$ cat config.mk
export PLATFORM = ihp-sg13g2
export DESIGN_NAME = seven_segment_fixed_display
export DESIGN_NICKNAME = d
export VERILOG_FILES = /design/src/rtl/seven_seg_pkg.sv /design/src/rtl/seven_segment_fixed_display_seq_bin2bcd.sv /design/src/rtl/seven_segment_fixed_display.sv
export SDC_FILE = /design/constraint.sdc
export NUM_CORES = 1
export LEC_CHECK = 0
export CORE_MARGIN = 17
export CORE_UTILIZATION = 55
export DETAILED_ROUTE_END_ITERATION = 6
export DONT_BUFFER_PORTS = 1
export PLACE_DENSITY = 0.74
export SLEW_MARGIN = 20
export SYNTH_ARGS = -nofsm -noshare
export SYNTH_HDL_FRONTEND = slang
export SYNTH_HIERARCHICAL = 1
export SYNTH_SLANG_ARGS = --single-unit
$ cat constraint.sdc
create_clock -name clock_100Mhz -period 4.8 [get_ports clock_100Mhz]
set_input_delay 0.72 -clock clock_100Mhz [delete_from_list [all_inputs] [get_ports clock_100Mhz]]
set_output_delay 0.72 -clock clock_100Mhz [all_outputs]
set_load 0.01 [all_outputs]
$ cat src/rtl/seven_seg_pkg.sv
// Shared types and constants for the fixed-point seven-segment display:
// digit codes, active-low segment patterns, FSM states and BCD sizing.
package seven_seg_pkg;

  typedef logic [3:0] digit_t;

  localparam digit_t DIG_DASH  = 4'd10;
  localparam digit_t DIG_BLANK = 4'd11;

  // Active-low, bit order gfedcba.
  localparam logic [6:0] SEG_0     = 7'b1000000;
  localparam logic [6:0] SEG_1     = 7'b1111001;
  localparam logic [6:0] SEG_2     = 7'b0100100;
  localparam logic [6:0] SEG_3     = 7'b0110000;
  localparam logic [6:0] SEG_4     = 7'b0011001;
  localparam logic [6:0] SEG_5     = 7'b0010010;
  localparam logic [6:0] SEG_6     = 7'b0000010;
  localparam logic [6:0] SEG_7     = 7'b1111000;
  localparam logic [6:0] SEG_8     = 7'b0000000;
  localparam logic [6:0] SEG_9     = 7'b0010000;
  localparam logic [6:0] SEG_DASH  = 7'b0111111;
  localparam logic [6:0] SEG_BLANK = 7'b1111111;

  typedef enum logic [1:0] {
    IDLE,
    CONV_WHOLE,
    CONV_FRAC,
    PACK
  } state_e;

  // ceil(bits * log10(2)) in integer arithmetic.
  function automatic int bcd_digits(input int bits);
    return (bits * 30103 + 99999) / 100000;
  endfunction

  function automatic logic [6:0] seg_encode(input digit_t d);
    case (d)
      4'd0:     return SEG_0;
      4'd1:     return SEG_1;
      4'd2:     return SEG_2;
      4'd3:     return SEG_3;
      4'd4:     return SEG_4;
      4'd5:     return SEG_5;
      4'd6:     return SEG_6;
      4'd7:     return SEG_7;
      4'd8:     return SEG_8;
      4'd9:     return SEG_9;
      DIG_DASH: return SEG_DASH;
      default:  return SEG_BLANK;
    endcase
  endfunction

endpackage

$ cat src/rtl/seven_segment_fixed_display_seq_bin2bcd.sv
// Sequential double-dabble: start performs the first add-3/shift step, then one
// step per cycle; done is high whenever no iterations remain.
module seq_bin2bcd
  import seven_seg_pkg::*;
#(
  parameter int IN_W   = 7,
  parameter int DIGITS = bcd_digits(IN_W),
  parameter int NB_W   = $clog2(IN_W + 1)
) (
  input  logic                  clk,
  input  logic                  rst,
  input  logic                  start,
  input  logic [IN_W-1:0]       bin,
  input  logic [NB_W-1:0]       nbits,
  output logic                  done,
  output logic [4*DIGITS-1:0]   bcd
);

  localparam int SR_W = 4 * DIGITS + IN_W;

  logic [SR_W-1:0] sr_q, sr_d;
  logic [NB_W-1:0] cnt_q, cnt_d;

  function automatic logic [SR_W-1:0] dabble(input logic [SR_W-1:0] sr);
    logic [SR_W-1:0] t;
    t = sr;
    for (int d = 0; d < DIGITS; d++) begin
      if (t[IN_W+4*d +: 4] >= 4'd5) t[IN_W+4*d +: 4] = t[IN_W+4*d +: 4] + 4'd3;
    end
    return t << 1;
  endfunction

  // NOTE: every always_comb output gets a default first, so no path can infer a latch.
  always_comb begin
    sr_d  = sr_q;
    cnt_d = cnt_q;
    if (start) begin
      sr_d  = dabble({{(4 * DIGITS){1'b0}}, bin});
      cnt_d = nbits - NB_W'(1);
    end else if (cnt_q != '0) begin
      sr_d  = dabble(sr_q);
      cnt_d = cnt_q - NB_W'(1);
    end
  end

  // NOTE: state is only ever written here with <=; next-state math stays blocking in always_comb.
  always_ff @(posedge clk or posedge rst) begin
    if (rst) begin
      sr_q  <= '0;
      cnt_q <= '0;
    end else begin
      sr_q  <= sr_d;
      cnt_q <= cnt_d;
    end
  end

  assign done = (cnt_q == '0);
  assign bcd  = sr_q[SR_W-1 -: 4*DIGITS];

endmodule

$ cat src/rtl/seven_segment_fixed_display.sv
// Signed fixed-point display: converts whole and fraction parts to BCD with one
// shared converter, packs a digit buffer and scans it onto common-anode digits.
module seven_segment_fixed_display
  import seven_seg_pkg::*;
#(
  parameter int WHOLE_W     = 7,
  parameter int FRAC_W      = 7,
  parameter int NUM_DIGITS  = 4,
  parameter int FRAC_DIGITS = 2,
  parameter int REFRESH_DIV = 100000
) (
  input  logic                  clock_100Mhz,
  input  logic                  reset,
  input  logic                  load,
  input  logic [WHOLE_W-1:0]    whole_number,
  input  logic [FRAC_W-1:0]     fraction_number,
  input  logic                  sign,
  output logic                  busy,
  output logic                  overflow,
  output logic [NUM_DIGITS-1:0] anode,
  output logic [6:0]            segment,
  output logic                  dp
);

  localparam int CONV_W = (WHOLE_W > FRAC_W) ? WHOLE_W : FRAC_W;
  localparam int CONV_D = bcd_digits(CONV_W);
  localparam int NB_W   = $clog2(CONV_W + 1);
  localparam int WD     = bcd_digits(WHOLE_W);
  localparam int PAD_W  = 4 * (CONV_D + NUM_DIGITS);
  localparam int CNT_W  = (REFRESH_DIV > 1) ? $clog2(REFRESH_DIV) : 1;
  localparam int IDX_W  = (NUM_DIGITS > 1) ? $clog2(NUM_DIGITS) : 1;
  localparam logic [31:0] FRAC_LIMIT = 32'(10 ** FRAC_DIGITS);

  state_e              state_q, state_d;
  logic [FRAC_W-1:0]   frac_q, frac_d;
  logic                sign_q, sign_d;
  logic [4*WD-1:0]     whole_bcd_q, whole_bcd_d;
  logic                busy_q, busy_d, ovf_q, ovf_d, point_q, point_d;
  digit_t              buf_q [NUM_DIGITS];
  digit_t              buf_d [NUM_DIGITS];
  digit_t              pack_buf [NUM_DIGITS];
  logic                pack_ovf, minus;
  int                  sig;
  logic [PAD_W-1:0]    whole_pad, frac_pad;

  logic                conv_start, conv_done;
  logic [CONV_W-1:0]   conv_bin;
  logic [NB_W-1:0]     conv_nbits;
  logic [4*CONV_D-1:0] conv_bcd;

  logic [CNT_W-1:0]      cnt_q, cnt_d;
  logic [IDX_W-1:0]      idx_q, idx_d;
  logic [NUM_DIGITS-1:0] anode_q, anode_d;
  logic [6:0]            seg_q, seg_d;
  logic                  dp_q, dp_d;

  seq_bin2bcd #(.IN_W(CONV_W), .DIGITS(CONV_D), .NB_W(NB_W)) u_bin2bcd (
    .clk   (clock_100Mhz),
    .rst   (reset),
    .start (conv_start),
    .bin   (conv_bin),
    .nbits (conv_nbits),
    .done  (conv_done),
    .bcd   (conv_bcd)
  );

  // Packing reads the fraction BCD straight off the idle converter during PACK.
  always_comb begin
    whole_pad = PAD_W'(whole_bcd_q);
    frac_pad  = PAD_W'(conv_bcd);
    sig = 1;
    for (int k = 1; k < WD; k++) begin
      if (whole_bcd_q[4*k +: 4] != 4'd0) sig = k + 1;
    end
    minus    = sign_q && ((whole_bcd_q != '0) || (frac_q != '0));
    pack_ovf = (sig + (minus ? 1 : 0) > NUM_DIGITS - FRAC_DIGITS) ||
               (32'(frac_q) >= FRAC_LIMIT);
    for (int i = 0; i < NUM_DIGITS; i++) pack_buf[i] = DIG_BLANK;
    for (int i = 0; i < FRAC_DIGITS; i++) pack_buf[i] = frac_pad[4*i +: 4];
    for (int k = 0; k < NUM_DIGITS - FRAC_DIGITS; k++) begin
      if (k < sig)                pack_buf[FRAC_DIGITS+k] = whole_pad[4*k +: 4];
      else if (minus && k == sig) pack_buf[FRAC_DIGITS+k] = DIG_DASH;
    end
    if (pack_ovf) begin
      for (int i = 0; i < NUM_DIGITS; i++) pack_buf[i] = DIG_DASH;
    end
  end

  always_comb begin
    state_d     = state_q;
    frac_d      = frac_q;
    sign_d      = sign_q;
    whole_bcd_d = whole_bcd_q;
    busy_d      = busy_q;
    ovf_d       = ovf_q;
    point_d     = point_q;
    buf_d       = buf_q;
    conv_start  = 1'b0;
    conv_bin    = CONV_W'(whole_number) << (CONV_W - WHOLE_W);
    conv_nbits  = NB_W'(WHOLE_W);
    case (state_q)
      IDLE: if (load) begin
        frac_d     = fraction_number;
        sign_d     = sign;
        conv_start = 1'b1;
        busy_d     = 1'b1;
        state_d    = CONV_WHOLE;
      end
      CONV_WHOLE: if (conv_done) begin
        whole_bcd_d = conv_bcd[4*WD-1:0];
        conv_start  = 1'b1;
        conv_bin    = CONV_W'(frac_q) << (CONV_W - FRAC_W);
        conv_nbits  = NB_W'(FRAC_W);
        state_d     = CONV_FRAC;
      end
      CONV_FRAC: if (conv_done) state_d = PACK;
      PACK: begin
        buf_d   = pack_buf;
        ovf_d   = pack_ovf;
        point_d = !pack_ovf;
        busy_d  = 1'b0;
        state_d = IDLE;
      end
      default: state_d = IDLE;
    endcase
  end

  // Scan path is free-running and only reads the committed buffer, so a
  // conversion in flight never tears the display.
  always_comb begin
    cnt_d = (cnt_q == CNT_W'(REFRESH_DIV - 1)) ? '0 : cnt_q + CNT_W'(1);
    idx_d = idx_q;
    if (cnt_q == CNT_W'(REFRESH_DIV - 1))
      idx_d = (idx_q == IDX_W'(NUM_DIGITS - 1)) ? '0 : idx_q + IDX_W'(1);
    anode_d = ~(NUM_DIGITS'(1) << idx_q);
    seg_d   = seg_encode(buf_q[idx_q]);
    dp_d    = !(point_q && (idx_q == IDX_W'(FRAC_DIGITS)));
  end

  always_ff @(posedge clock_100Mhz or posedge reset) begin
    if (reset) begin
      state_q     <= IDLE;
      frac_q      <= '0;
      sign_q      <= 1'b0;
      whole_bcd_q <= '0;
      busy_q      <= 1'b0;
      ovf_q       <= 1'b0;
      point_q     <= 1'b0;
      // NOTE: the digit buffer is a handful of plain flops, not a RAM, so it takes the reset and comes up blank.
      for (int i = 0; i < NUM_DIGITS; i++) buf_q[i] <= DIG_BLANK;
      cnt_q       <= '0;
      idx_q       <= '0;
      anode_q     <= '1;
      seg_q       <= SEG_BLANK;
      dp_q        <= 1'b1;
    end else begin
      state_q     <= state_d;
      frac_q      <= frac_d;
      sign_q      <= sign_d;
      whole_bcd_q <= whole_bcd_d;
      busy_q      <= busy_d;
      ovf_q       <= ovf_d;
      point_q     <= point_d;
      buf_q       <= buf_d;
      cnt_q       <= cnt_d;
      idx_q       <= idx_d;
      anode_q     <= anode_d;
      seg_q       <= seg_d;
      dp_q        <= dp_d;
    end
  end

  assign busy     = busy_q;
  assign overflow = ovf_q;
  assign anode    = anode_q;
  assign segment  = seg_q;
  assign dp       = dp_q;

endmodule
# Word level (Yosys, flattened, before mapping)
# Memory sizes are Yosys's and may differ from the RTL's. A register that Yosys moved wholly into a read port is not among the register bits.
# Cells that the tools add are included.
dict set report word_totals {
  register_bits 87
  rom_bits 112
  output_inout_bits 14
  elab_cells 99
  n_memories 1
}
# memory depth word_bits rd rd_clocked_by_memory_dff wr line
set memory_table {}
lappend memory_table {{(no name shown)} 16 7 1 1 0 seven_seg_pkg.sv:37} ;# case (d)
dict set report op_classes {
  n_addsub 7
  order_cmp 8
  n_eq_ne 10
  shifts 1
  n_mux 31
  bitwise_logic 2
  reduce_logical 22
}
# operator n
set op_table {}
lappend op_table {{two-way mux 19 bit} 2}
lappend op_table {{adder 32 x 2 -> 32 bit} 1}
lappend op_table {{== test 2 x 32 -> 1 bit, first input constant} 1}
lappend op_table {{> comparator 32 x 3 -> 1 bit, second input constant} 1}
lappend op_table {{logical NOT 32 bit} 1}
lappend op_table {{< comparator 1 x 32 -> 1 bit, first input constant} 1}
lappend op_table {{< comparator 2 x 32 -> 1 bit, first input constant} 1}
lappend op_table {{two-way mux 4 bit} 6}
lappend op_table {{adder 17 x 1 -> 17 bit, second input constant} 1}
lappend op_table {{== test 17 bit, second input constant} 1}
lappend op_table {{two-way mux 17 bit} 1}
lappend op_table {{two-way mux 16 bit} 1}
lappend op_table {{two-way mux 7 bit} 2}
lappend op_table {{>= comparator 4 x 3 -> 1 bit, second input constant} 3}
lappend op_table {{two-way mux 2 bit} 6}
lappend op_table {{nonzero test 12 bit} 1}
lappend op_table {{two-way mux 3 bit} 3}
lappend op_table {{adder 4 x 2 -> 4 bit, second input constant} 2}
lappend op_table {{binary-select mux 4 bit (select 2 bit)} 1}
lappend op_table {{== test 2 bit, second input constant} 4}
lappend op_table {{case mux 2 bit (4 select lines)} 1}
lappend op_table {{nonzero test 4 bit} 2}
lappend op_table {{>= comparator 7 bit, second input constant} 1}
lappend op_table {{nonzero test 7 bit} 1}
lappend op_table {{20 further kinds} 36}

# Logic depth before layout (Yosys ltp)
# Gate-level depths: netlist of run 1.
dict set report depth {
  word_depth 8
  depth_mapped 10
}

# By module
# Netlist of run 1, hierarchy kept.
# mod instances cells_per_inst area_per_inst_um2
set by_module_without_submodules {}
lappend by_module_without_submodules {seven_segment_fixed_display 1 283 5825.9}
lappend by_module_without_submodules {seq_bin2bcd 1 132 2180.9}

# Least setup slack after synthesis of run 1
# OpenSTA, ideal clock, no wires.
dict set report synth_timing {
  path_type {in2reg}
  from {input load}
  to {register u_bin2bcd.sr_q[7]}
  setup_ns 0.122
  t_arrival_ns 1.472
  setup_slack_ns 3.206
  stages 6
  path_buffers 2
  path_cell_list {nand2_1 buf_1 o21ai_1 inv_1 buf_1 mux2_1}
}
dict set report synth_between {
  elab_chain_cells 3
  elab_cells_between_ends 4
}
# item line
set synth_lines {}
lappend synth_lines {{start, declared} seven_segment_fixed_display.sv:14} ;# input logic load,
lappend synth_lines {{two-way mux 1 bit *} seven_segment_fixed_display.sv:102} ;# IDLE: if (load) begin
lappend synth_lines {{case mux 1 bit (2 select lines) *} seven_segment_fixed_display.sv:101} ;# case (state_q)
lappend synth_lines {{named net conv_start} seven_segment_fixed_display.sv:46} ;# logic conv_start, conv_done;
lappend synth_lines {{two-way mux 19 bit / nonzero test 2 bit (equally long branches)} n/a}
lappend synth_lines {{end signal, assigned} seven_segment_fixed_display_seq_bin2bcd.sv:52} ;# sr_q <= sr_d;
lappend synth_lines {{end, declared} seven_segment_fixed_display_seq_bin2bcd.sv:21} ;# logic [SR_W-1:0] sr_q, sr_d;
# Mark *: on every way through the listed nets, which the timed path passes. The rest lies on a longest branch.
# A chain may end at the register's enable or synchronous reset.

# Final worst setup path of run 1
dict set report layout_timing {
  from {register u_bin2bcd.cnt_q[0]}
  to {register whole_bcd_q[1]}
}
dict set report layout_between {
  elab_chain_cells 2
}
# item line
set layout_lines {}
lappend layout_lines {{start, declared} seven_segment_fixed_display_seq_bin2bcd.sv:22} ;# logic [NB_W-1:0] cnt_q, cnt_d;
lappend layout_lines {{start signal, assigned} seven_segment_fixed_display_seq_bin2bcd.sv:53} ;# cnt_q <= cnt_d;
lappend layout_lines {{logical NOT 3 bit} seven_segment_fixed_display_seq_bin2bcd.sv:57} ;# assign done = (cnt_q == '0);
lappend layout_lines {{named net conv_done} seven_segment_fixed_display.sv:46}
lappend layout_lines {{AND reduction 2 bit (no source line)} n/a}
lappend layout_lines {{end signal, assigned} seven_segment_fixed_display.sv:160} ;# whole_bcd_q <= whole_bcd_d;
lappend layout_lines {{end, declared} seven_segment_fixed_display.sv:37} ;# logic [4*WD-1:0] whole_bcd_q, whole_bcd_d;
# The timed path passes the listed nets, and every way through them passes these cells.

==> results.md, run 1 <==
- The run finished, with violations left.
- The final reports fail on max-fanout violations.
- The summed negative setup slack over all endpoints is 0 ns.
- Traced cell by cell, the critical path runs through or3_1 -> inv_4 -> nand2_1 -> nor2_1 -> buf_1 -> buf_1 -> mux2_1.
- The count of state elements after synthesis is between 90 and 100.
- The post-synthesis instance total is 415.
- The number of non-filler instances in the completed layout is 445.
- STA classifies the critical path endpoint as a register.
- The number of inserted diodes is 0.
- The count of clock tree sinks is 93.
- Of the total synthesized cell area, the portion taken by AND, OR, NAND and NOR gates is 0.148.
- The internal portion of the total power is between 1500 and 2000 uW.
- The clock insertion delay at the later pin of the skew report is about 0.33 ns.
- Entering global routing, the biggest net connects 17 pins.
- The number of H-tree levels is 4.
- The power density normalized to cell area is between 300 and 400 nW/um^2.
- In this run the power spent charging and discharging nets is approximately 600 uW.
- The hold-fix buffer count after cts is 0.
- The required arrival time at the worst endpoint is 5.01 ns.
- Timing would allow up to 555 MHz.
- The worst min-delay path category is register to register.
- The first global-routing pass estimated 18.2 mm of wire.
- Yosys printed 4 warnings.
- The initial antenna violation count is 0.
- The sequential cell fraction of total power is 0.596.
- Dividing the final minimum period by the clock period gives 0.376.
- The worst hold path startpoint is point_q.
- The data arrival time of the worst path is approximately 2 ns.
- The final clock skew is between 0.006 and 0.007 ns.
- The slowest stage of the critical path belongs to the cell sg13g2_nor2_1.
- The top fanout value on the critical path is 8.
- The total congestion overflow is 0.
- Of the total power, the clock network draws 0.169.
- The logic gate share of total power is 0.235.
- The number of DRC violations after detailed routing is 0.
- The tap cell instance count is 0.
- The number of top-level pins is 32.
- The final max-slew violation count is 0.
- The number of buffers added for setup after CTS is 0.
- The die covers ~24000 sq um.
- Setup repair after global routing left no endpoint under its margin.
- The first detailed-routing pass took 4 iterations.
- After legalization and detailed placement, the total HPWL measured approximately 8.5 mm.
- The worst reg2reg path startpoint is u_bin2bcd/cnt_q[0].
- Of the total power, the share spent switching nets is 0.238.
- The maximum clock insertion buffer count is 2.
- The stage delay of the slowest cell on the critical path is ~0.38 ns.
- The number of buffer cells added on primary ports is 0.
- The critical path in this run is classified as register to register.
- For this run, the register share of the synthesized area comes to 0.569.
- Across the run, the number of max-cap violations was 0.
- STA classifies the critical path startpoint as a register.
- In this run the cell area of the synthesized design comes to about 8000 sq um.
- The share of synthesized area in the top cell type comes to 0.569.
- The complex-gate fraction of the synthesized area came to 0.0804.
- The final wirelength is approximately 11 mm.
- The CTS tree is built.
- Yosys attributes the largest share of cell area to sg13g2_dfrbpq_1, sg13g2_mux2_1, sg13g2_o21ai_1.
- The max-fanout violation count came to 1.
- Headroom to the max-slew limit came out at 0.815.
- The largest family of logic cells by synthesized area is simple AND/OR/NAND/NOR gates.
- Summed over all cells, the static leakage comes to ~0.40 uW.
- The weighted congestion reported at the end of routability-driven placement is 0.464.
- The mux share of post-synthesis cell area is 0.107.
- In the final layout, the share of cells above drive strength 1 is 0.0562.
- The number of rows created at floorplan is 31.
- Relative to the synthesized area, the layout overhead comes to 5.33%.
- The most used cell along the critical path is sg13g2_buf_1.
- The hold violation count in the final report is 0.
- In this run, CTS created clock tree buffers numbering 17.
- In the global route stage, overall resource usage came out at 0.0665.
- Of the total synthesized cell area, the portion taken by XOR and XNOR cells is 0.0381.
- The number of nets still failing antenna checks after routing is 0.
- The biggest area contributor in the post-synthesis netlist is sg13g2_dfrbpq_1.
- The initial standard-cell utilization of the core is 0.569.
- The width of the chip is 155 um.
- On the critical path the largest part of the delay comes from simple AND/OR/NAND/NOR gates.
- Together, buffers and inverters on the worst path number 3.
- The net count of the finished layout is between 400 and 500.
- The maximum ir drop on the vdd rail is about 4.4 mV.
- The clock-pin slew reported for the worst setup and hold paths after clock tree synthesis is roughly 0.03 ns.
- The post-detailed-route wirelength per cell is approximately 25 um.
- The clock period minus final worst setup slack is between 1.5 and 2 ns.
- The clock tree root driver cell is sg13g2_buf_4.
- After detailed routing, the number of vias per cell comes to 6.44.
- Among all flip-flop cells after synthesis, the most frequent one is sg13g2_dfrbpq_1.
- Measured along the y axis, the die boundary spans about 150 um.
- The area of the core is 14100 sq um.
- The detailed router placed approximately 2.9k vias in this run.
- At the pin with the least slew margin, the transition time is approximately 0.46 ns.
- Counting distinct cell types in the post-synthesis netlist gives 36.
- The instance count after placement with tap cells included is around 430.
- By count the netlist is led by sg13g2_dfrbpq_1, sg13g2_mux2_1, sg13g2_o21ai_1, sg13g2_inv_1, sg13g2_nand2_1.
- The final-report setup violation count is 0.
- The most common cell in the synthesized netlist is sg13g2_dfrbpq_1.
- The via count of the first global-routing pass is between 2k and 3k.
- The number of cells upsized or downsized after cts is 0.
- The most critical setup path has its startpoint at u_bin2bcd/cnt_q[0].
- Each instance of the synthesized netlist takes up on average just under 20 sq um.
- The first routing iteration left 132 violations.
==> cells by family after synthesis <==
logic type | after synthesis
AOI/OAI and AO/OA | 64
xor gates and xnor gates | 21
buffers and inverters | 63
DFF | 93
muxes | 43
other | 1
and+or+nand+nor | 130
==> final timing paths <==
check,cells after the start,slack [ns],to
worst max register to register,7,3.00,whole_bcd_q[1]
worst min register to register,1,0.28,dp
max in group asynchronous,5,3.12,segment[6]
min in group asynchronous,1,0.62,u_bin2bcd/sr_q[4]
worst max-delay path,7,3.00,whole_bcd_q[1]
worst min-delay path,1,0.28,dp
==> power groups by stage <==
stage	Clock, uW	Combinational, uW	Sequential, uW
after floorplan	0	523	1480
after global placement	0	567	1520
after detailed placement	0	593	1530
after CTS	440	596	1520
after global routing	469	659	1540
final	429	597	1520
==> metal layers <==
layer	track usage	wire (um)
Metal5	0	18
Metal4	0	129
Metal3	0.102	4770
Metal2	0.173	6180
==> sequential cells by signal, summed over array words and instances (netlist names) <==
| signal | count |
|---|---|
| buf_q | 16 |
| frac_q | 7 |
| point_q | 1 |
| u_bin2bcd/sr_q | 18 |
| state_q | 2 |
| cnt_q | 17 |
| overflow | 1 |
| idx_q | 2 |
| sign_q | 1 |
| u_bin2bcd/cnt_q | 3 |
| busy | 1 |
| anode | 4 |
| segment | 7 |
| dp | 1 |
| whole_bcd_q | 12 |
==> final cells by class <==
class                   instances  area (sq um)
flip-flops and latches         93          4560
clock buffers                  17           392
clock inverters                 3          16.3
multi-input cells             258          2990
fillers                       715          5630
inverters                      36           201
repair buffers                 32           232
tie cells                       6          43.5
==> cells in the final DEF, fill, tap and decap left out <==
master and instances:
sg13g2_buf_4 1, sg13g2_a21o_1 2, sg13g2_or4_1 1, sg13g2_nand3b_1 1, sg13g2_nor4_2 1, sg13g2_nor2b_1 14, sg13g2_dfrbpq_1 93, sg13g2_nor4_1 7
sg13g2_and2_1 8, sg13g2_or2_1 3, sg13g2_inv_1 38, sg13g2_nor3_1 5, sg13g2_and3_1 2, sg13g2_nand2_2 1, sg13g2_mux4_1 4, sg13g2_nor2_1 23
sg13g2_nand2_1 30, sg13g2_nand3_1 9, sg13g2_nand4_1 13, sg13g2_a22oi_1 4, sg13g2_and4_1 3, sg13g2_a21oi_1 12, sg13g2_buf_8 16, sg13g2_nor2_2 1
sg13g2_nand2b_1 4, sg13g2_a21oi_2 3, sg13g2_xor2_1 7, sg13g2_nor2b_2 1, sg13g2_xnor2_1 14, sg13g2_o21ai_1 37, sg13g2_inv_4 1, sg13g2_buf_1 32
sg13g2_or3_1 3, sg13g2_tiehi 6, sg13g2_mux2_1 39, sg13g2_a221oi_1 6
==> worst register-to-register path, delay by kind of cell (launching register included) <==
family                 cells  stage delay, ns
buffers and inverters      3            0.56
DFF                        1            0.20
muxes                      1            0.20
and+or+nand+nor            3            0.72
==> through the flow <==
stage	cell area, sq um	utilization	worst slack [ns]	hold slack (ns)	power (uW)
floorplan	8040	-	2.62	0.254	2000
global placement	8030	0.571	2.83	0.274	2090
detailed placement	8030	0.571	2.76	0.276	2120
CTS	8430	0.600	2.99	0.285	2550
global route	8430	0.600	2.86	0.305	2670
finish	8430	0.600	3.00	0.283	2540
(Power assumes the default switching activity.)
==> run 2: changes to the inputs <==
==> constraint.sdc (replaced) <==
create_clock -name clock_100Mhz -period 1.8 [get_ports clock_100Mhz]
set_input_delay 0.27 -clock clock_100Mhz [delete_from_list [all_inputs] [get_ports clock_100Mhz]]
set_output_delay 0.27 -clock clock_100Mhz [all_outputs]
set_load 0.01 [all_outputs]
==> run 2 against run 1 <==
  * The flow still finishes with violations (max-fanout violations)
  * Via count rose by 0.59%
  * Die area did not move
  * Combinational power rose to 2.7 times the previous value
  * Sequential power rose to 2.7 times the previous value
  * Critical path depth rose by 2
  * Clock power rose to 2.7 times the previous value
  * Core utilization rose by 0.12 points
  * First-iteration DRC count rose by 12%
  * Power rose to 2.7 times the previous value
  * Sequential share of layout area fell by 0.10 points
  * Non-clock buffer count rose by 1
==> results.md, run 2 (synthesized netlist as in run 1, its figures left out) <==
- The flow ran to the end, but the final reports show violations.
- The final reports fail on max-fanout violations.
- The maximum clock insertion buffer count is 2.
- In the final layout, the share of cells above drive strength 1 is 0.0605.
- The number of top-level pins is 32.
- The highest-utilization routing layer at the global route stage is Metal2.
- The total via count in the routed design is between 2k and 3k.
- In this run the worst setup path begins at u_bin2bcd/cnt_q[0].
- The worst reg2reg path startpoint is u_bin2bcd/cnt_q[0].
- The total congestion overflow is 0.
- Of the available clock period, the critical path in the final layout requires 0.835.
- The hold violation count in the final report was 0.
- The worst hold path startpoint is load.
- The initial antenna violation count is 0.
- At the pin with the least slew margin, the transition time is approximately 0.39 ns.
- The weighted congestion reported at the end of routability-driven placement is approximately 0.47.
- The total chip power is 6820 uW.
- Across every metal layer, demand over resource in global routing totals 0.0678.
- For this design, the CTS-stage hold fixing added 0 buffers.
- The largest register by flop count is u_bin2bcd/sr_q.
- The clock net in this run drives a total of 93 sinks.
- The final-report setup violation count is 0.
- The first global-routing pass estimated between 15 and 20 mm of wire.
- The worst min-delay path category is input pin to register.
- The Metal4 capacity usage during global routing is 0.000382.
- The type of the worst setup path is register to register.
- The analysis attributes to cell leakage a power of between 0.4 and 0.5 uW.
- The normalized max-slew margin is 0.846.
- Adding up every negative setup slack in the final design gives 0 ns.
- The number of setup buffers added after CTS is 0.
- In the final design database the tool counted roughly 460 nets.
- In this run the vertical extent of the chip is 155 um.
- The largest registers in the layout are u_bin2bcd/sr_q x18, cnt_q x17, buf_q x16.
- The data arrival time of the worst path is ~1.7 ns.
- The max capacitance violation total is 0.
- For this run, the top clock speed supported by timing is between 600 and 700 MHz.
- The tap cell instance count is 0.
- The final max-slew violation count was 0.
- The number of clock buffers added by TritonCTS is 17.
- Setup repair after global routing left no endpoint under its margin.
- The clock insertion delay at the later pin of the skew report is 0.33 ns.
- The initial utilization of the core area, before any placement, comes to 0.569.
- The floorplan step defined a core boundary enclosing roughly 14000 sq um.
- The worst hold slack across all endpoints is 0.0444 ns.
- The maximum ir drop on the vdd rail is about 12 mV.
- In the layout the commonest cells are sg13g2_dfrbpq_1, sg13g2_mux2_1, sg13g2_inv_1.
- The global routing usage on Metal3 is 0.104.
- The number of rows created at floorplan is 31.
- The post-synthesis to final-layout area growth is 5.53%.
- After clock tree synthesis, the clock-pin slew on the worst setup and hold paths is approximately 0.030 ns.
- Across the routed clock network, the largest skew measured is around 0.0054 ns.
- Counting I/O delays and the setup requirement, the final critical path takes about 1.5 ns.
- The commonest non-fill, non-tap cell in the layout is sg13g2_dfrbpq_1.
- The top fanout value on the critical path is 8.
- The number of inserted diodes is 0.
- The worst setup path is launched from a register.
- The type of destination of the critical path is a register.
- The via count of the first global-routing pass is 2932.
- The post-detailed-placement half-perimeter wirelength is around 8.6 mm.
- The max-fanout violation count is 1.
- In this run the number of H-tree levels came out at 4.
- The final wirelength is between 10 and 15 mm.
- The number of detailed-routing iterations run before antenna repair is 4.
- The detail route stage leaves a number of antenna-violating nets equal to 0.
- The required arrival time at the worst endpoint is roughly 2 ns.
- The die area is 23900 sq um.
- In this run the power density over the cells is slightly above 800 nW/um^2.
- The clock tree root driver cell is sg13g2_buf_4.
- The largest net degree at the start of global routing is 17.
- Measured along the x axis, the die boundary spans approximately 150 um.
- Dividing the detail-routed wire length by the instance count gives about 25 um.
- The register with the most flip-flops in the layout has 18 of them.
- The number of buffer cells added on primary ports is 0.
- The Metal2 routing resource usage after global routing is 0.175.
- In the routed design, unresolved DRC markers number 0.
- The CTS tree is built.
- The number of cells upsized or downsized after cts is 0.
- Using the TritonRoute via totals, the vias-per-cell ratio works out to 6.46.
- The detailed router finished its first iteration with 148 violations.
==> run 2: changes by cell type in the layout (fill, tap and decap cells not counted) <==
cell          previous run  this run
sg13g2_buf_2             0         1
sg13g2_buf_1            32        31
sg13g2_buf_4             1         2
==> run 2: worst paths after layout <==
kind	slack, ns	endpoint	cells past startpoint
min reg2reg	0.28	buf_q[13]	2
max reg2reg	0.30	u_bin2bcd/sr_q[8]	9
min	0.04	state_q[0]	2
max	0.30	u_bin2bcd/sr_q[8]	9
max in group asynchronous	1.03	buf_q[12]	3
min in group asynchronous	0.18	u_bin2bcd/sr_q[17]	1
==> run 2: layout make-up <==
type,instances,area (sq um)
fill,675,5610
sequential,93,4560
multi-input combinational,258,2990
clock buffer,17,392
timing repair buffer,33,249
inverter,36,201
tie,6,43.5
clock inverter,3,16.3
==> run 2: layer usage <==
| layer | share of wire | routed length, um |
|---|---|---|
| Metal3 | 0.43 | 4920 |
| Metal5 | 0 | 0 |
| Metal4 | 0.018 | 202 |
| Metal2 | 0.55 | 6240 |
==> run 2: per-stage QoR <==
| stage | instances | worst slack (ns) | instance area, sq um | util |
|---|---|---|---|---|
| floorplan | 420 | 0.0677 | 8040 | - |
| global placement | 426 | 0.406 | 8040 | 0.572 |
| detailed placement | 426 | 0.320 | 8040 | 0.572 |
| CTS | 446 | 0.309 | 8450 | 0.601 |
| global route | 446 | 0.152 | 8450 | 0.601 |
| finish | 446 | 0.297 | 8450 | 0.601 |
==> run 2: worst max-delay path: stages (launching register included) <==
cell and delay, ns:
sg13g2_dfrbpq_1 0.20, sg13g2_or3_1 0.22, sg13g2_inv_4 0.05, sg13g2_nand2_1 0.09, sg13g2_o21ai_1 0.22, sg13g2_inv_1 0.14, sg13g2_buf_1 0.14, sg13g2_buf_2 0.13
sg13g2_nand4_1 0.07, sg13g2_nand4_1 0.11
==> run 2: where the power goes <==
group          internal (uW)  total, uW  switching, uW
logic                    798       1610            808
registers               3700       4050            345
clock network            675       1160            489
total                   5180       6820           1640
==> run 3: changes to the inputs <==
==> constraint.sdc (replaced) <==
create_clock -name clock_100Mhz -period 1.5 [get_ports clock_100Mhz]
set_input_delay 0.225 -clock clock_100Mhz [delete_from_list [all_inputs] [get_ports clock_100Mhz]]
set_output_delay 0.225 -clock clock_100Mhz [all_outputs]
set_load 0.01 [all_outputs]
==> run 3 against run 2 <==
  * The run still ends with max-fanout violations unresolved
  * Die area stayed put
  * Fmax is 13% higher
  * Combinational power is 22% higher
  * Clock skew is 0.0012 ns higher
  * Global-route usage is 0.28 points higher
  * Hold slack better by 0.054 ns
  * Final cell count is 4.3% higher
  * Via count is 2.7% higher
  * Largest cell class unchanged
  * Register-to-register slack worse by 0.12 ns
  * Clock power is 20% higher
==> results.md, run 3 (synthesized netlist as in run 1, its figures left out) <==
- Counting tap cells, the placed design contains a total of 435 instances.
- After detailed routing, the number of remaining DRC violations is 0.
- The power density normalized to cell area is ~950 nW/um^2.
- The mean number of vias per cell is between 6 and 7.
- The number of antenna diodes in the final layout is 0.
- The tightest min-delay check is of the input pin to register type.
- The die area is 23900 sq um.
- The final max-slew violation count was 0.
- The initial utilization of the core area, before any placement, comes to 0.569.
- The Metal4 capacity usage during global routing is 0.
- The CTS tree is built.
- In this run the worst path has a maximum fanout of 8.
- The largest registers in the layout are u_bin2bcd/sr_q x18, cnt_q x17, buf_q x16.
- The clock tree root driver cell is sg13g2_buf_4.
- The leakage power total is 0.392 uW.
- The first detailed-routing pass took 4 iterations.
- The clock-pin slew reported for the worst setup and hold paths after clock tree synthesis is 0.04 ns.
- Entering global routing, the biggest net connects 17 pins.
- The initial antenna violation count is 0.
- The final layout contains routed wiring with a total length of approximately 12 mm.
- During I/O placement, the number of pins put on the boundary was 32.
- The data arrival time of the worst path is between 1.5 and 2 ns.
- CTS built an H-tree with a depth of 4.
- The post-detailed-route wirelength per cell is approximately 25 um.
- The most critical setup path has its endpoint at whole_bcd_q[1].
- The max-fanout violation count is 1.
- The first routing iteration left roughly 160 violations.
- Routability-driven placement finished with a final weighted congestion of 0.448.
- The top achievable clock speed is about 750 MHz.
- The wire-length estimate of the detail-placed layout is 8.79 mm.
- Of the cells placed in the final design, the portion with a size suffix greater than 1 is 0.0667.
- Along the worst hold path, the cell count comes to 3.
- The first-pass GRT wire length is between 15 and 20 mm.
- The cell type of the slowest stage on the worst timing path is sg13g2_or3_1.
- The run finished, with violations left.
- The flow inserted 0 tap cells.
- For this run, the post-layout net count is 482.
- The via count of the first global-routing pass was just over 3k.
- The number of buffer cells added on primary ports is 0.
- The largest register by flop count is u_bin2bcd/sr_q.
- The post-synthesis to final-layout area growth is 8.66%.
- The library cells used most frequently in the layout, excluding fill and tap cells, are sg13g2_dfrbpq_1, sg13g2_mux2_1, sg13g2_inv_1, sg13g2_o21ai_1, sg13g2_buf_1.
- The number of cells on the worst reg-to-reg path is 7.
- The actual transition at the worst max-transition pin is ~0.36 ns.
- The required arrival time at the worst endpoint is about 1.7 ns.
- The critical path crosses 7 cells after its start point.
- The checks that failed: max-fanout violations.
- The number of cells upsized or downsized after cts is 0.
- The launching element type of the critical path is a register.
- The count of clock tree sinks is a little over 90.
- Max-cap violations in this run came to 0.
- Excluding fillers, the count of instances in the completed layout stands at approximately 470.
- The maximum ir drop on the vdd rail is around 8.4 mV.
- The area of all placed cells without fillers is ~8700 sq um.
- The total congestion overflow is 0.
- The clock period minus final worst setup slack is about 1.3 ns.
- After routing, the total negative slack on setup checks comes to 0 ns.
- For this run, the share of the core covered by cells in the final layout is 0.619.
- The highest-utilization routing layer at the global route stage is Metal2.
- The maximum clock insertion buffer count is 2.
- Total power for the finished layout comes to between 8000 and 9000 uW.
- The width of the chip is around 150 um.
- Together, buffers and inverters on the worst path number 3.
- The worst pin sits at a relative slew slack of 0.856.
- The worst register-to-register path begins at u_bin2bcd/cnt_q[0].
- The count of nets left with antenna violations once routing finished came out at 0.
- Setup repair after global routing left no endpoint under its margin.
- The total global-route track usage is 0.0706.
- The dominant delay contributor by cell family on the critical path is simple AND/OR/NAND/NOR gates.
- The stage delay of the slowest cell on the critical path is 0.24 ns.
- The total via count in the routed design is roughly 3k.
- The type of destination of the critical path is a register.
- Setup violations remaining at the end of the flow were counted as 0.
- Counting the fill cells in the layout gives between 600 and 700.
- The die is about 150 um tall.
- Row generation in the floorplan step produced 31 rows.
- The worst-case register-to-register setup slack is about 0.17 ns.
- In this run the standard cell core region covers between 10000 and 15000 sq um.
- The global routing usage on Metal3 is 0.105.
- The critical path is of the register to register type.
- The clock arrives with approximately 0.0066 ns of skew.
- The share of the clock period used by the worst path is 0.884.
- The number of clock buffers added by TritonCTS is 17.
- The worst flop-to-flop path endpoint is whole_bcd_q[1].
- Once placement finished, the instance area stood at a little over 8000 sq um.
- The hold violation count in the final report was 0.
- The clock insertion delay at the later pin of the skew report is ~0.34 ns.
- The Metal2 routing resource usage after global routing is 0.186.
- The commonest non-fill, non-tap cell in the layout is sg13g2_dfrbpq_1.
- The register with the most flip-flops in the layout has 18 of them.
- The most critical setup path has its startpoint at u_bin2bcd/cnt_q[0].
- The signal on the critical path passes through or3_1 -> inv_4 -> nand2_1 -> nor2_1 -> buf_4 -> buf_1 -> mux2_1.
==> run 3: changes by cell type in the layout (fill, tap and decap cells not counted) <==
| cell | change |
|---|---|
| sg13g2_dlygate4sd3_1 | +10 |
| sg13g2_buf_1 | +6 |
| sg13g2_buf_8 | +1 |
| sg13g2_inv_2 | +1 |
| sg13g2_buf_2 | +2 |
| sg13g2_inv_1 | -1 |
==> run 3: repair_timing <==
| action | in CTS | in global routing |
|---|---|---|
| setup buffers | 0 | 0 |
| hold buffers | 6 | 4 |
| hold endpoints to repair | 6 | 4 |
==> run 3: cell type report <==
| type | count | area, sq um | area share |
|---|---|---|---|
| Inverter | 36 | 203 | 0.0234 |
| Clock inverter | 3 | 16.3 | 0.00188 |
| Multi-Input combinational cell | 258 | 2990 | 0.344 |
| Clock buffer | 17 | 392 | 0.0450 |
| Sequential cell | 93 | 4560 | 0.524 |
| Timing Repair Buffer | 52 | 497 | 0.0571 |
| Tie cell | 6 | 43.5 | 0.00501 |
==> run 3: metal layers <==
layer / routed length (um) / up-vias
Metal1: - / 1586
Metal2: 6650 / 1318
Metal3: 4910 / 55
Metal4: 158 / 2
Metal5: 5 / -
==> run 3: worst min path at each step <==
stage / slack [ns] / to / startpoint
finish: 0.1 / u_bin2bcd/sr_q[1] / whole_number[0]
global route: 0.07 / u_bin2bcd/sr_q[1] / whole_number[0]
CTS: 0.0008 / sign_q / sign
detailed placement: 0.27 / dp / point_q
global placement: 0.27 / dp / point_q
floorplan: 0.25 / dp / point_q
==> run 3: power breakdown <==
part / internal (uW) / total (uW) / switching, uW
Combinational: 989 / 1970 / 978
Sequential: 4440 / 4870 / 430
Clock: 810 / 1390 / 582
Total: 6240 / 8230 / 1990
==> run 3: stage by stage <==
stage / hold WS (ns) / worst slack (ns)
finish: 0.0980 / 0.174
global route: 0.0744 / 0.0635
CTS: 0.000796 / 0.184
detailed placement: 0.270 / 0.204
global placement: 0.267 / 0.253
floorplan: 0.254 / 0.0941
==> run 3: worst reg2reg max path: stages, from the launching register on <==
cell and delay, ns:
sg13g2_dfrbpq_1 0.21, sg13g2_or3_1 0.24, sg13g2_inv_4 0.06, sg13g2_nand2_1 0.09
sg13g2_nor2_1 0.13, sg13g2_buf_4 0.16, sg13g2_buf_1 0.14, sg13g2_mux2_1 0.18
